File: config.mk
export PLATFORM = ihp-sg13g2
export DESIGN_NAME = divider_32_bit_seq
export DESIGN_NICKNAME = d
export VERILOG_FILES = /design/src/rtl/alu_pkg.sv /design/src/rtl/div_step.sv /design/src/rtl/divider_32_bit_seq.sv
export SDC_FILE = /design/constraint.sdc
export NUM_CORES = 1
export LEC_CHECK = 0
export CAP_MARGIN = 5
export CORE_MARGIN = 24
export CORE_UTILIZATION = 50
export DETAILED_ROUTE_END_ITERATION = 8
export DONT_BUFFER_PORTS = 1
export PLACE_DENSITY = 0.67
export SLEW_MARGIN = 20
export SYNTH_ARGS = -nofsm -noshare
export SYNTH_HDL_FRONTEND = slang
export SYNTH_SLANG_ARGS = --single-unit
export TNS_END_PERCENT = 100
File: constraint.sdc
create_clock -name clk -period 8.41 [get_ports clk]
set_clock_uncertainty 0.05 [all_clocks]
set_input_delay 1.682 -clock clk [delete_from_list [all_inputs] [get_ports clk]]
set_output_delay 1.682 -clock clk [all_outputs]
set_load 0.02 [all_outputs]
File: src/rtl/alu_pkg.sv
// Shared ALU definitions: datapath width, divider step count and FSM states,
// plus the control-unit opcode that launches a divide.
package alu_pkg;

    localparam int DATA_W    = 32;
    localparam int DIV_STEPS = 32;

    localparam logic [5:0] OPC_DIV = 6'h1A;

    typedef enum logic [1:0] {
        IDLE   = 2'd0,
        DIVIDE = 2'd1,
        FIXUP  = 2'd2,
        DONE   = 2'd3
    } div_state_t;

    function automatic logic [DATA_W-1:0] neg2c(input logic [DATA_W-1:0] v);
        return ~v + 1'b1;
    endfunction

    function automatic logic [DATA_W-1:0] mag(input logic signed [DATA_W-1:0] v);
        return v[DATA_W-1] ? neg2c(v) : v;
    endfunction

endpackage

File: src/rtl/div_step.sv
// One combinational restoring-division iteration: shift {PR,Q} left, trial
// subtract the divisor and keep the result when it does not borrow.
module div_step
    import alu_pkg::*;
(
    input  logic [DATA_W:0]   pr_i,
    input  logic [DATA_W-1:0] q_i,
    input  logic [DATA_W-1:0] d_i,
    output logic [DATA_W:0]   pr_o,
    output logic [DATA_W-1:0] q_o
);

    logic [DATA_W:0]   pr_sh;
    logic [DATA_W-1:0] q_sh;
    logic signed [DATA_W:0] trial;

    always_comb begin
        pr_sh = {pr_i[DATA_W-1:0], q_i[DATA_W-1]};
        q_sh  = {q_i[DATA_W-2:0], 1'b0};
        trial = $signed(pr_sh) - $signed({1'b0, d_i});
        // PR < D always holds, so trial fits in 33 bits and its MSB is the borrow.
        if (trial[DATA_W] == 1'b0) begin
            pr_o = trial;
            q_o  = q_sh | 1;
        end else begin
            pr_o = pr_sh;
            q_o  = q_sh;
        end
    end

endmodule

File: src/rtl/divider_32_bit_seq.sv
// Sequential 32-bit restoring divider: one quotient bit per clock, 34-cycle latency.
// Define DIVIDER_SIGNED_EN for two's-complement signed operands (default: unsigned).
module divider_32_bit_seq
    import alu_pkg::*;
#(
    parameter int WIDTH = DATA_W
) (
    input  logic             clk,
    input  logic             clr,
    input  logic             start,
    input  logic [WIDTH-1:0] dividend,
    input  logic [WIDTH-1:0] divisor,
    output logic             busy,
    output logic             done,
    output logic [WIDTH-1:0] quotient,
    output logic [WIDTH-1:0] remainder,
    output logic             div_zero
);

    div_state_t        state_q;
    logic [4:0]        cnt_q;
    logic [DATA_W:0]   pr_q, pr_d;
    logic [DATA_W-1:0] q_q, q_d;
    logic [DATA_W-1:0] d_q;
    logic [DATA_W-1:0] quotient_q, remainder_q;
    logic              busy_q, done_q, dz_q;
`ifdef DIVIDER_SIGNED_EN
    logic              neg_q_q, neg_r_q;
`endif

    div_step u_step (
        .pr_i (pr_q),
        .q_i  (q_q),
        .d_i  (d_q),
        .pr_o (pr_d),
        .q_o  (q_d)
    );

    always_ff @(posedge clk or posedge clr) begin
        if (clr) begin
            state_q     <= IDLE;
            cnt_q       <= '0;
            pr_q        <= '0;
            q_q         <= '0;
            d_q         <= '0;
            quotient_q  <= '0;
            remainder_q <= '0;
            busy_q      <= 1'b0;
            done_q      <= 1'b0;
            dz_q        <= 1'b0;
`ifdef DIVIDER_SIGNED_EN
            neg_q_q     <= 1'b0;
            neg_r_q     <= 1'b0;
`endif
        end else begin
            done_q <= 1'b0;
            case (state_q)
                IDLE: begin
                    if (start) begin
                        busy_q <= 1'b1;
                        if (divisor == '0) begin
                            quotient_q  <= '1;
                            remainder_q <= dividend;
                            dz_q        <= 1'b1;
                            state_q     <= DONE;
                        end else begin
`ifdef DIVIDER_SIGNED_EN
                            q_q     <= mag(dividend);
                            d_q     <= mag(divisor);
                            neg_q_q <= dividend[DATA_W-1] ^ divisor[DATA_W-1];
                            neg_r_q <= dividend[DATA_W-1];
`else
                            q_q     <= dividend;
                            d_q     <= divisor;
`endif
                            pr_q    <= '0;
                            cnt_q   <= 5'(DIV_STEPS - 1);
                            dz_q    <= 1'b0;
                            state_q <= DIVIDE;
                        end
                    end
                end
                DIVIDE: begin
                    pr_q <= pr_d;
                    q_q  <= q_d;
                    if (cnt_q == '0) begin
                        state_q <= FIXUP;
                    end else begin
                        cnt_q <= cnt_q - 1'b1;
                    end
                end
                FIXUP: begin
                    // Quotient truncates toward zero; remainder follows the dividend sign.
`ifdef DIVIDER_SIGNED_EN
                    quotient_q  <= neg_q_q ? neg2c(q_q) : q_q;
                    remainder_q <= neg_r_q ? neg2c(pr_q[DATA_W-1:0]) : pr_q[DATA_W-1:0];
`else
                    quotient_q  <= q_q;
                    remainder_q <= pr_q[DATA_W-1:0];
`endif
                    state_q <= DONE;
                end
                DONE: begin
                    done_q  <= 1'b1;
                    busy_q  <= 1'b0;
                    state_q <= IDLE;
                end
                default: state_q <= IDLE;
            endcase
        end
    end

    assign busy      = busy_q;
    assign done      = done_q;
    assign quotient  = quotient_q;
    assign remainder = remainder_q;
    assign div_zero  = dz_q;

endmodule

**Word-level counts from Yosys, hierarchy flattened**

Cells that the tools add are included.

- Register bits after elaboration: 170
- Output and inout bits: 67
- Word-level logic and storage cells: 60
- Bits of input ports: 67

- Reductions and logical operators: 13
- Eq/ne operators: 8
- Bitwise operators: 1
- Muxes and demuxes: 26
- Add/sub/neg operators: 2

Operators by type and width:

| cell | count |
|---|---|
| 2-to-1 mux 32 bit | 9 |
| one-hot mux 32 bit (2 select lines) | 4 |
| subtractor 33 bit | 1 |
| zero test 32 bit | 1 |
| 2-to-1 mux 5 bit | 3 |
| != test 2 bit (second input constant) | 5 |
| one-hot mux 5 bit (2 select lines) | 1 |
| AND reduction 3 bit | 3 |
| one-hot mux 2 bit (4 select lines) | 1 |
| 2-to-1 mux 2 bit | 3 |
| AND reduction 2 bit | 3 |
| nonzero test 2 bit | 3 |
| zero test 5 bit | 1 |
| subtractor 5 x 1 -> 5 bit (second input constant) | 1 |
| == test 2 bit (second input constant) | 2 |
| 2-to-1 mux 1 bit | 4 |
| AND reduction 4 bit | 1 |
| == test 2 x 1 -> 1 bit (second input constant) | 1 |
| zero test 2 bit | 1 |
| one-hot mux 1 bit (2 select lines) | 1 |
| NOT 1 bit | 1 |

**Longest topological paths before layout**

Gate-level depths: netlist of the first run.

- Word-level depth: 4
- Mapped depth: 16

**Modules after synthesis**

Synthesis of the first run repeated with hierarchy kept, for this count alone.

- Cell total of the unflattened synthesis: 1,314
- Area, all modules: 20,085.7 sq um

Modules (own cells, without submodules):

| module | times used | cells an instance | area an instance (sq um) |
|---|---|---|---|
| divider_32_bit_seq | 1 | 929 | 16,203.0 |
| div_step | 1 | 385 | 3,882.7 |

**Least setup slack after synthesis of the first run**

OpenSTA, ideal clock, no wires.

- Path type: input to register
- Start point: input divisor[25]
- End point: register q_q[1]
- Required time: 8.230 ns
- Stages: 9
- Setup slack: 5.571 ns
- Path buffers: 2
- Library setup time: 0.130 ns
- Data arrival time: 2.659 ns
- Path through: nor4_1 nand4_1 o21ai_1 nor2_1 buf_1 buf_1 o21ai_1 nand2_1 o21ai_1

- Word-level cells in the longest chain between the ends: 3

RTL lines:

| item | RTL line | text |
|---|---|---|
| from (decl) | divider_32_bit_seq.sv:12 | `input logic [WIDTH-1:0] divisor,` |
| zero test 32 bit | divider_32_bit_seq.sv:61 | `if (divisor == '0) begin` |
| != test 2 bit (no line) | n/a |  |
| AND reduction 3 bit (no line) | n/a |  |
| to (signal assigned) | divider_32_bit_seq.sv:73 | `q_q <= dividend;` |
| to (signal assigned) | divider_32_bit_seq.sv:85 | `q_q <= q_d;` |
| to (decl) | divider_32_bit_seq.sv:23 | `logic [DATA_W-1:0] q_q, q_d;` |

Every way passes these cells.
A chain may end at the register's enable or synchronous reset.

**Worst setup path after layout of the first run**

- Start point: register d_q[0]
- End point: register pr_q[2]

- Word-level cells in the longest chain between the ends: 3

RTL lines:

| item | RTL line | text |
|---|---|---|
| from (decl) | divider_32_bit_seq.sv:24 | `logic [DATA_W-1:0] d_q;` |
| from (signal assigned) | divider_32_bit_seq.sv:74 | `d_q <= divisor;` |
| subtractor 33 bit | div_step.sv:20 | `trial = $signed(pr_sh) - $signed({1'b0, d_i});` |
| 2-to-1 mux 32 bit | div_step.sv:22 | `if (trial[DATA_W] == 1'b0) begin` |
| one-hot mux 32 bit (2 select lines) | divider_32_bit_seq.sv:57 | `case (state_q)` |
| to (signal assigned) | divider_32_bit_seq.sv:84 | `pr_q <= pr_d;` |
| to (decl) | divider_32_bit_seq.sv:22 | `logic [DATA_W:0] pr_q, pr_d;` |

Every way passes these cells.

==> results.ini, run 1 <==
[status]
status = finished, violations left
violations = max-fanout violations

[timing]
timing.slew.headroom_pct = 80.2
tightest_slew_ns = 0.496
finalHoldViolCount = 0
rsz0062_at_grt = false
layout_min_cycle_time_ns = 3.71
worst_hold_slack_ns = 0.239
fin_setup_tns_ns = 0
fmax_mhz = 270
setup_violations = 0
period_share_pct = 44.1
slew_violations = 0
drv_fanout = 1

[cells_and_area]
diodes = 0
finalNetCount = 1308
ff_latch_area_um2 = 8330
final_cell_mix = dfrbpq_1, nand2_1, o21ai_1
drive_gt1_share_pct = 4.32
fill_cells = 1931
final_common_cell = dfrbpq_1
multiInputGateArea_um2 = 7900
syn_to_final_growth_pct = 8.06
utilization_pct = 55.1

[routing]
drt-initial-drc-count = 458
wl_metal4_um = 920
wl_metal2_mm = 20.4
routed.top_layer = Metal5
dr_total_vias = 8247
wl_metal3_mm = 15.6
wl_per_cell_um = 29.6
vias_per_cell = 6.60
drc_errors = 0
wl_mm = 36.9
ant_nets = 0
dr.pass1.iters = 4

[clocking]
clkSinkCount = 170
cts_resized = 0
insertion_delay_ns = 0.38
cts_hold_buf = 0
clock_path_buffers = 3
cts-buffers-inserted = 49
clk_pin_slew_ns = 0.03
tritoncts = built
cts_setup_buffers = 0
htreeDepth = 5
cts_root_buf = buf_8

[worst_setup_path]
critPathArrivalTime_ns = 3.89
critPathKind = reg2reg
rr_startpoint = d_q[0]
crit_required_ns = 8.59
crit_path_start = d_q[0]
timing.rr.end = pr_q[2]
reg2reg_depth = 18
path_max_fanout = 8
cp-end-kind = flip-flop
start_kind = flip-flop
rrSetupSlack_ns = 4.70

[synth]
seq_area_frac_synth_pct = 46.9
synth_simple_gate_area_share_pct = 24.7
synth-xor-area-share_pct = 2.94
syn-cell-area_um2 = 17800
syn_inst = 1171
synth_warnings = 1
synth_comb_area_leader = simple AND/OR/NAND/NOR gates
synthMuxAreaShare_pct = 2.86
ys.flop_type = dfrbpq_1
ys_types = 33
synth_seq_cells = 170
synth_area_per_cell_um2 = 15.2
synth_nets = 1238
synth-compound-area-share_pct = 13.9

[grt]
antenna_found_initial = 0
grt_overflow = 0
grt_pass1_wl_mm = 55.8
grt_pass1_vias = 7955
globalRouteTotalUtil_pct = 8.65
grt_max_degree = 17

[power_and_ir_drop]
total_power_w = 0.00404
powerDensity_nw_per_um2 = 210
vdd_drop_max_mv = 3.82
leakagePower_nw = 1090

[floorplanning]
nWellTaps = 0
die_h_um = 237
start_util_pct = 51.0
die_x_um = 237
num_rows = 49
io_pins = 134
die-area_um2 = 56000
core_um2 = 34900

[hold_path]
hold_start = cnt_q[4]
hold_path_class = reg2reg
hold_depth = 1
holdPathEnd = state_q[1]

[placed_design]
port_buffers = 0
dp_hpwl_mm = 29.2
gp_congestion = 0.521

[run]
cap_viol_max_count = 0

==> registers in the layout (all words and copies together) (netlist names) <==
register and flops:
busy 1, cnt_q 5, q_q 32, div_zero 1, done 1, d_q 32
pr_q 32, state_q 2, remainder 32, quotient 32
==> per-layer routing <==
metal,track usage (%),vias to the layer above
Metal3,13.1,180
Metal5,0,-
Metal1,-,4280
Metal2,22.5,3785
Metal4,0.0393,2
==> worst max path at each step <==
| stage | end | slack [ns] |
|---|---|---|
| after global routing | pr_q[3] | 4.43 |
| after detailed placement | pr_q[0] | 4.70 |
| after global placement | remainder[12] | 4.76 |
| after floorplan | busy | 3.58 |
| after CTS | pr_q[3] | 4.74 |
| final | pr_q[2] | 4.70 |
==> critical path, cell delays in order (launching register included) <==
cell	delay, ns
dfrbpq_1	0.20
nor2b_2	0.16
a221oi_1	0.14
o21ai_1	0.16
nand4_1	0.28
a221oi_1	0.49
nand3b_1	0.20
a21oi_1	0.11
or4_1	0.24
a221oi_1	0.19
or3_2	0.17
buf_1	0.12
buf_1	0.16
buf_1	0.18
buf_1	0.15
buf_1	0.16
buf_1	0.19
or4_1	0.13
nand4_1	0.10
==> layout make-up <==
| type | instances | area share (%) |
|---|---|---|
| flip-flops and latches | 170 | 43.4 |
| multi-input cells | 802 | 41.1 |
| clock buffers | 49 | 7.83 |
| repair buffers | 129 | 4.87 |
| inverters | 89 | 2.52 |
| clock inverters | 10 | 0.283 |
==> metrics by stage <==
step           std cells  setup slack, ns  area [µm²]
2_1_floorplan       1171             3.58       17800
3_3_place_gp        1190             4.76       17700
3_5_place_dp        1190             4.70       17700
4_1_cts             1249             4.74       19200
5_1_grt             1249             4.43       19200
6_report            1249             4.70       19200
==> power by group <==
group          internal, W  switching [W]
clock             0.000568       0.000273
combinational     0.000609       0.000758
sequential         0.00157       0.000265
total              0.00275        0.00130
==> cells in the mapped netlist (7+ instances only) <==
cell type / number / area (µm²)
o21ai_1: 136 / 1230
a22oi_1: 40 / 434
mux2_1: 28 / 508
dfrbpq_1: 170 / 8330
nand4_1: 31 / 337
and2_1: 7 / 63.5
inv_1: 89 / 484
nand2b_1: 37 / 336
xor2_1: 15 / 218
or4_1: 31 / 450
a21o_1: 8 / 102
a21oi_1: 59 / 535
a221oi_1: 12 / 174
nand3b_1: 14 / 178
nor4_1: 14 / 152
nand2_1: 157 / 1140
nor2b_1: 63 / 572
nand3_1: 71 / 644
nor2_1: 36 / 261
xnor2_1: 21 / 305
buf_1: 79 / 573
nor3_1: 11 / 99.8
buf_2: 20 / 181
==> kinds of logic after synthesis <==
| family | after synthesis |
|---|---|
| flops | 170 |
| simple gates | 483 |
| compound gates | 255 |
| xor+xnor | 36 |
| mux | 28 |
| buf+inv | 199 |
(Power assumes the default switching activity.)
==> inputs of run 2 (changes only) <==
--- a/config.mk
+++ b/config.mk
@@ -5,12 +5,13 @@
 export SDC_FILE = /design/constraint.sdc
 export NUM_CORES = 1
 export LEC_CHECK = 0
+export ABC_AREA = 1
 export CAP_MARGIN = 5
 export CORE_MARGIN = 24
 export CORE_UTILIZATION = 50
 export DETAILED_ROUTE_END_ITERATION = 8
 export DONT_BUFFER_PORTS = 1
-export PLACE_DENSITY = 0.67
+export PLACE_DENSITY = 0.7
 export SLEW_MARGIN = 20
 export SYNTH_ARGS = -nofsm -noshare
 export SYNTH_HDL_FRONTEND = slang
==> constraint.sdc (replaced) <==
create_clock -name clk -period 3.15 [get_ports clk]
set_clock_uncertainty 0.05 [all_clocks]
set_input_delay 0.63 -clock clk [delete_from_list [all_inputs] [get_ports clk]]
set_output_delay 0.63 -clock clk [all_outputs]
set_load 0.02 [all_outputs]
==> results.ini, run 2 <==
[status]
status = finished, violations left
violations = max-fanout violations

[timing]
period_share_pct = 92.6  ; +49 points
timing.slew.headroom_pct = 84.6  ; +4.3 points
layout_min_cycle_time_ns = 2.92  ; -0.788 ns
fin_setup_tns_ns = 0  ; unchanged
setup_violations = 0  ; unchanged
tightest_slew_ns = 0.387  ; -0.109 ns
drv_fanout = 1  ; unchanged
slew_violations = 0  ; unchanged
worst_slack_ns = 0.232  ; -4.47 ns
fmax_mhz = 343  ; +27%
rsz0062_at_grt = true
finalHoldViolCount = 0  ; unchanged

[routing]
wl_metal3_mm = 15.6  ; -0.33%
wl_metal2_mm = 16.4  ; -20%
drc_errors = 0  ; unchanged
wl_metal4_um = 421  ; -54%
dr_total_vias = 7357  ; -11%
wl_mm = 32.4  ; -12%
dr.pass1.iters = 6  ; +2
vias_per_cell = 5.91  ; -10%
ant_nets = 0  ; unchanged
drt-initial-drc-count = 315  ; -31%
wl_per_cell_um = 26.0  ; -12%

[grt]
grt_overflow = 0  ; unchanged
globalRouteTotalUtil_pct = 8.06  ; -0.59 points
antenna_found_initial = 0  ; unchanged
grt_pass1_wl_mm = 48.5  ; -13%
grt_max_degree = 17  ; unchanged
grt_pass1_vias = 7307  ; -8.1%

[synth]
ys.flop_type = dfrbpq_1
synth_common_cells = nand2_1, dfrbpq_1, o21ai_1
synth_warnings = 1  ; unchanged
seq_area_frac_synth_pct = 50.4  ; +3.5 points
ys_types = 30  ; -9.1%
synth_area_leaders = dfrbpq_1, nand2_1, o21ai_1
syn_inst = 1110  ; -5.2%
yosysMostFrequentCell = nand2_1
synth_seq_cells = 170  ; unchanged
synth_top_area_share_pct = 50.4  ; +3.5 points
synth_nets = 1177  ; -4.9%
synth_area_per_cell_um2 = 14.9  ; -1.9%
syn-cell-area_um2 = 16500  ; -7.0%
synth_area_leader_cell = dfrbpq_1

[clocking]
insertion_delay_ns = 0.37  ; about the same
cts-buffers-inserted = 49  ; unchanged
clkSinkCount = 170  ; unchanged
cts_root_buf = buf_8
clk_pin_slew_ns = 0.03  ; about the same
cts_hold_buf = 0  ; unchanged
tritoncts = built
htreeDepth = 5  ; unchanged
clock_path_buffers = 3  ; unchanged

[worst_setup_path]
path_depth = 38  ; +20
cp-end-kind = flip-flop
path_max_fanout = 8  ; unchanged
crit_buf_inv = 4  ; -2
crit_required_ns = 3.34  ; -5.25 ns
start_kind = flip-flop
slowest_stage = dfrbpq_2
crit_family = simple AND/OR/NAND/NOR gates
timing.critical_path.slowest_cell_delay_ns = 0.21  ; -0.28 ns
reg2reg_depth = 38  ; +20
critPathArrivalTime_ns = 3.11  ; -0.78 ns
crit_top_cell = nand2_2
critPathKind = reg2reg

[power_and_ir_drop]
powerDensity_nw_per_um2 = 604  ; +190%
leakagePower_nw = 962  ; -11%
total_power_w = 0.0112  ; +180%
vdd_drop_max_mv = 22.8  ; +500%

[hold_path]
hold_depth = 2  ; +1
hold_path_class = reg2reg

[floorplanning]
num_rows = 47  ; -4.1%
nWellTaps = 0  ; unchanged
die-area_um2 = 52800  ; -5.6%
start_util_pct = 51.3  ; +0.27 points
core_um2 = 32200  ; -7.5%
io_pins = 134  ; unchanged
die_x_um = 230  ; -2.8%
die_h_um = 230  ; -2.8%

[placed_design]
dp_hpwl_mm = 25.6  ; -12%
place_area_um2 = 16700  ; -5.5%
place_ws_ns = 0.104  ; -4.60 ns
port_buffers = 0  ; unchanged
gp_congestion = 0.512  ; -1.7%

[cells_and_area]
syn_to_final_growth_pct = 12.3
final_common_cell = nand2_1
stdcell_area_um2 = 18600  ; -3.4%
final_cell_mix = nand2_1, dfrbpq_1, o21ai_1
diodes = 0  ; unchanged
drive_gt1_share_pct = 9.81  ; +5.5 points
utilization_pct = 57.6  ; +2.4 points
finalNetCount = 1303  ; -0.38%

[run]
cap_viol_max_count = 0  ; unchanged

## run 2: changes by cell type in the layout (fill, tap and decap cells not counted), sizes merged, moves of 16 or more
| cell | previous run | this run |
|---|---|---|
| nand2b | 38 | 22 |
| nand2 | 157 | 263 |
| o21ai | 136 | 158 |
| nor2 | 36 | 77 |
| inv | 99 | 151 |
| nand4 | 31 | 2 |
| or4 | 31 | 0 |
| nand3 | 71 | 48 |
| nor2b | 64 | 9 |
## run 2: power by group
group | total [W] | switching (W) | internal, W
clock network | 0.00222 | 0.000708 | 0.00152
logic | 0.00390 | 0.00230 | 0.00160
registers | 0.00509 | 0.000670 | 0.00442
## run 2: layout make-up
class | instances | area (µm²)
multi-input cells | 743 | 6740
fillers | 1780 | 13700
flip-flops and latches | 170 | 8330
clock inverters | 10 | 54.4
inverters | 141 | 816
repair buffers | 131 | 1110
clock buffers | 49 | 1500
## run 2: repair_timing
action                     in CTS  in global routing
gates resized for setup         0                 23
hold endpoints to repair        0                  0
setup buffers                   0                 22
setup endpoints to repair       0                 33
## run 2: worst paths after layout
check,start,endpoint,slack (ns)
max,pr_q[0],pr_q[28],0.23
min,pr_q[30],pr_q[30],0.25
max reg2reg,pr_q[0],pr_q[28],0.23
min reg2reg,pr_q[30],pr_q[30],0.25
max in group asynchronous,clr,cnt_q[1],1.86
min in group asynchronous,clr,quotient[28],0.42
## run 2: metal layers
metal   GRT usage [%]  up-vias  part of all wire (%)
Metal4          0.101        2                   1.3
Metal5              0        -                 0.065
Metal1              -     4010                     -
Metal3           14.2       85                    48
Metal2           18.3     3260                    51
## run 2: worst register-to-register path, delay by kind of cell (launching register included)
family,cells,stage delay (ns)
AOI/OAI and AO/OA,2,0.14
buffers and inverters,4,0.30
DFF,1,0.21
and+or+nand+nor,32,2.09
## run 2: stage by stage
step,instances,hold slack (ns)
6_report,1244,0.248
5_1_grt,1244,0.266
4_1_cts,1222,0.251
3_5_place_dp,1163,0.243
3_3_place_gp,1163,0.234
2_1_floorplan,1110,0.221
## run 2: logic make-up (layout without fill, tap and decap cells)
| group | count (synthesis) | after routing | share of synthesized area (%) |
|---|---|---|---|
| flip-flops | 170 | 170 | 50.4 |
| XOR/XNOR | 28 | 28 | 2.46 |
| buffers and inverters | 197 | 331 | 8.97 |
| AO/OA/AOI/OAI | 264 | 264 | 15.2 |
| AND/OR/NAND/NOR | 436 | 436 | 21.4 |
| multiplexers | 15 | 15 | 1.65 |
==> inputs of run 3 (changes only) <==
--- a/config.mk
+++ b/config.mk
@@ -15,5 +15,6 @@
 export SLEW_MARGIN = 20
 export SYNTH_ARGS = -nofsm -noshare
 export SYNTH_HDL_FRONTEND = slang
+export SYNTH_HIERARCHICAL = 1
 export SYNTH_SLANG_ARGS = --single-unit
 export TNS_END_PERCENT = 100
==> results.ini, run 3 <==
[power_and_ir_drop]
p_sw_w = 0.00399  ; +8.6%
vdd_drop_max_mv = 18.0  ; -21%
total_power_w = 0.0122  ; +8.8%
leakagePower_nw = 1180  ; +22%
powerDensity_nw_per_um2 = 579  ; -4.1%
internal_power_w = 0.00821  ; +9.0%
p_clk_share_pct = 18.2  ; -1.6 points
p_sw_share_pct = 32.7  ; -0.081 points
combPwrFrac_pct = 39.3  ; +4.5 points
sequentialPowerShare_pct = 42.5  ; -2.9 points

[placed_design]
gp_congestion = 0.499  ; -2.5%
dp_hpwl_mm = 27.9  ; +9.1%
place_area_um2 = 18600  ; +11%
port_buffers = 0  ; unchanged

[worst_setup_path]
critPathArrivalTime_ns = 3.45  ; +0.34 ns
cp-end-kind = flip-flop
path_max_fanout = 3  ; -5
reg2reg_depth = 39  ; +2.6%
slowest_stage = dfrbpq_2
timing.critical_path.slowest_cell_delay_ns = 0.21  ; about the same
start_kind = flip-flop
crit_required_ns = 3.35  ; about the same
critPathKind = reg2reg
crit_top_cell = buf_1

[synth]
syn-cell-area_um2 = 19100  ; +16%
syn_inst = 1290  ; +16%
synth_warnings = 4  ; +3
synth_area_per_cell_um2 = 14.8  ; -0.50%
synth_nets = 1357  ; +15%

[cells_and_area]
drive_gt1_share_pct = 21.2  ; +11 points
diodes = 0  ; unchanged
syn_to_final_growth_pct = 10.2
final_cell_mix = nand2_1, dfrbpq_1, buf_1
fill_cells = 2051  ; +15%
stdcell_area_um2 = 21100  ; +13%
final_common_cell = nand2_1
finalNetCount = 1501  ; +15%

[routing]
wl_metal3_mm = 16.6  ; +6.7%
vias_per_cell = 5.71  ; -3.4%
dr.pass1.iters = 4  ; -2
dr_total_vias = 8234  ; +12%
ant_nets = 0  ; unchanged
drt-initial-drc-count = 401  ; +27%
wl_metal4_um = 825  ; +96%
wl_per_cell_um = 25.0  ; -4.1%
wl_metal2_mm = 18.6  ; +13%
drc_errors = 0  ; unchanged
wl_mm = 36.0  ; +11%

[run]
cap_viol_max_count = 0  ; unchanged

[clocking]
cts-buffers-inserted = 49  ; unchanged
clkSinkCount = 170  ; unchanged
clk_pin_slew_ns = 0.03  ; about the same
tritoncts = built
htreeDepth = 5  ; unchanged
cts_root_buf = buf_8
clock_path_buffers = 3  ; unchanged
cts_hold_buf = 0  ; unchanged
insertion_delay_ns = 0.37  ; about the same

[timing]
finalHoldViolCount = 0  ; unchanged
rsz0062_at_grt = true
period_share_pct = 103  ; +11 points
worst_slack_ns = -0.102  ; -0.334 ns
fmax_mhz = 307  ; -10%
setup_violations = 2  ; +2
timing.slew.headroom_pct = 89.5  ; +4.9 points
slew_violations = 0  ; unchanged
layout_min_cycle_time_ns = 3.25  ; +0.334 ns
drv_fanout = 1  ; unchanged
tightest_slew_ns = 0.263  ; -0.124 ns

[grt]
grt_pass1_vias = 7959  ; +8.9%
grt_overflow = 0  ; unchanged
globalRouteTotalUtil_pct = 7.57  ; -0.49 points
grt_max_degree = 17  ; unchanged
grt_pass1_wl_mm = 52.2  ; +7.7%
antenna_found_initial = 0  ; unchanged

[floorplanning]
core_um2 = 37700  ; +17%
num_rows = 51  ; +8.5%
die-area_um2 = 59300  ; +12%
nWellTaps = 0  ; unchanged
start_util_pct = 50.7  ; -0.53 points
die_h_um = 244  ; +6.0%
die_x_um = 244  ; +6.0%
io_pins = 134  ; unchanged

[status]
violations = max-fanout violations, negative setup slack
status = finished, violations left

[hold_path]
hold_path_class = reg2reg
hold_depth = 2  ; unchanged

[run 3: timing repair]
item                       in CTS  in global routing
gates resized for setup         1                 50
pin swaps                       0                 34
gates cloned                    0                  0
setup buffers                   0                 64
setup endpoints to repair       2                 33
[run 3: routing by layer]
layer	track usage (%)	vias to the layer above	share of wire (%)
Metal3	13.0	155	46
Metal4	0	0	2.3
Metal2	17.7	3609	52
Metal5	0	-	0
Metal1	-	4470	-
[run 3: worst max-delay path, delay by kind of cell (launching register included)]
kind | cells | cell delay [ns]
and+or+nand+nor | 20 | 1.56
xor gates and xnor gates | 1 | 0.11
buffers and inverters | 16 | 1.13
DFF | 1 | 0.21
AOI/OAI and AO/OA | 2 | 0.10
[run 3: worst paths after layout]
path | from | end | slack [ns]
max | pr_q[0] | pr_q[17] | -0.10
min | q_q[14] | q_q[14] | 0.25
max reg2reg | pr_q[0] | pr_q[17] | -0.10
min reg2reg | q_q[14] | q_q[14] | 0.25
max in group asynchronous | clr | remainder[23] | 1.81
min in group asynchronous | clr | pr_q[1] | 0.43
[run 3: final cells by class]
type / instances / area [µm²] / area share (%)
Multi-Input combinational cell: 920 / 8760 / 41.6
Timing Repair Buffer: 184 / 1800 / 8.55
Sequential cell: 170 / 8330 / 39.6
Clock buffer: 49 / 1500 / 7.14
Inverter: 109 / 602 / 2.86
Clock inverter: 10 / 54.4 / 0.259
[run 3: metrics by stage]
stage | instances | util, % | setup WS [ns] | hold slack [ns] | TNS, ns
6_report | 1442 | 55.9 | -0.102 | 0.253 | -0.149
5_1_grt | 1442 | 55.9 | -0.448 | 0.266 | -6.91
4_1_cts | 1378 | 53.5 | 0.0207 | 0.255 | 0
3_5_place_dp | 1319 | 49.4 | 0.0340 | 0.247 | 0
3_3_place_gp | 1319 | 49.4 | 0.162 | 0.237 | 0
2_1_floorplan | 1290 | - | 0.473 | 0.221 | 0
[run 3: power groups by stage]
stage	clock [W]	sequential (W)	combinational (W)
after global routing	0.00235	0.00531	0.00527
after CTS	0.00224	0.00522	0.00384
after global placement	0	0.00523	0.00373
final	0.00222	0.00519	0.00479
after detailed placement	0	0.00524	0.00382
after floorplan	0	0.00497	0.00376
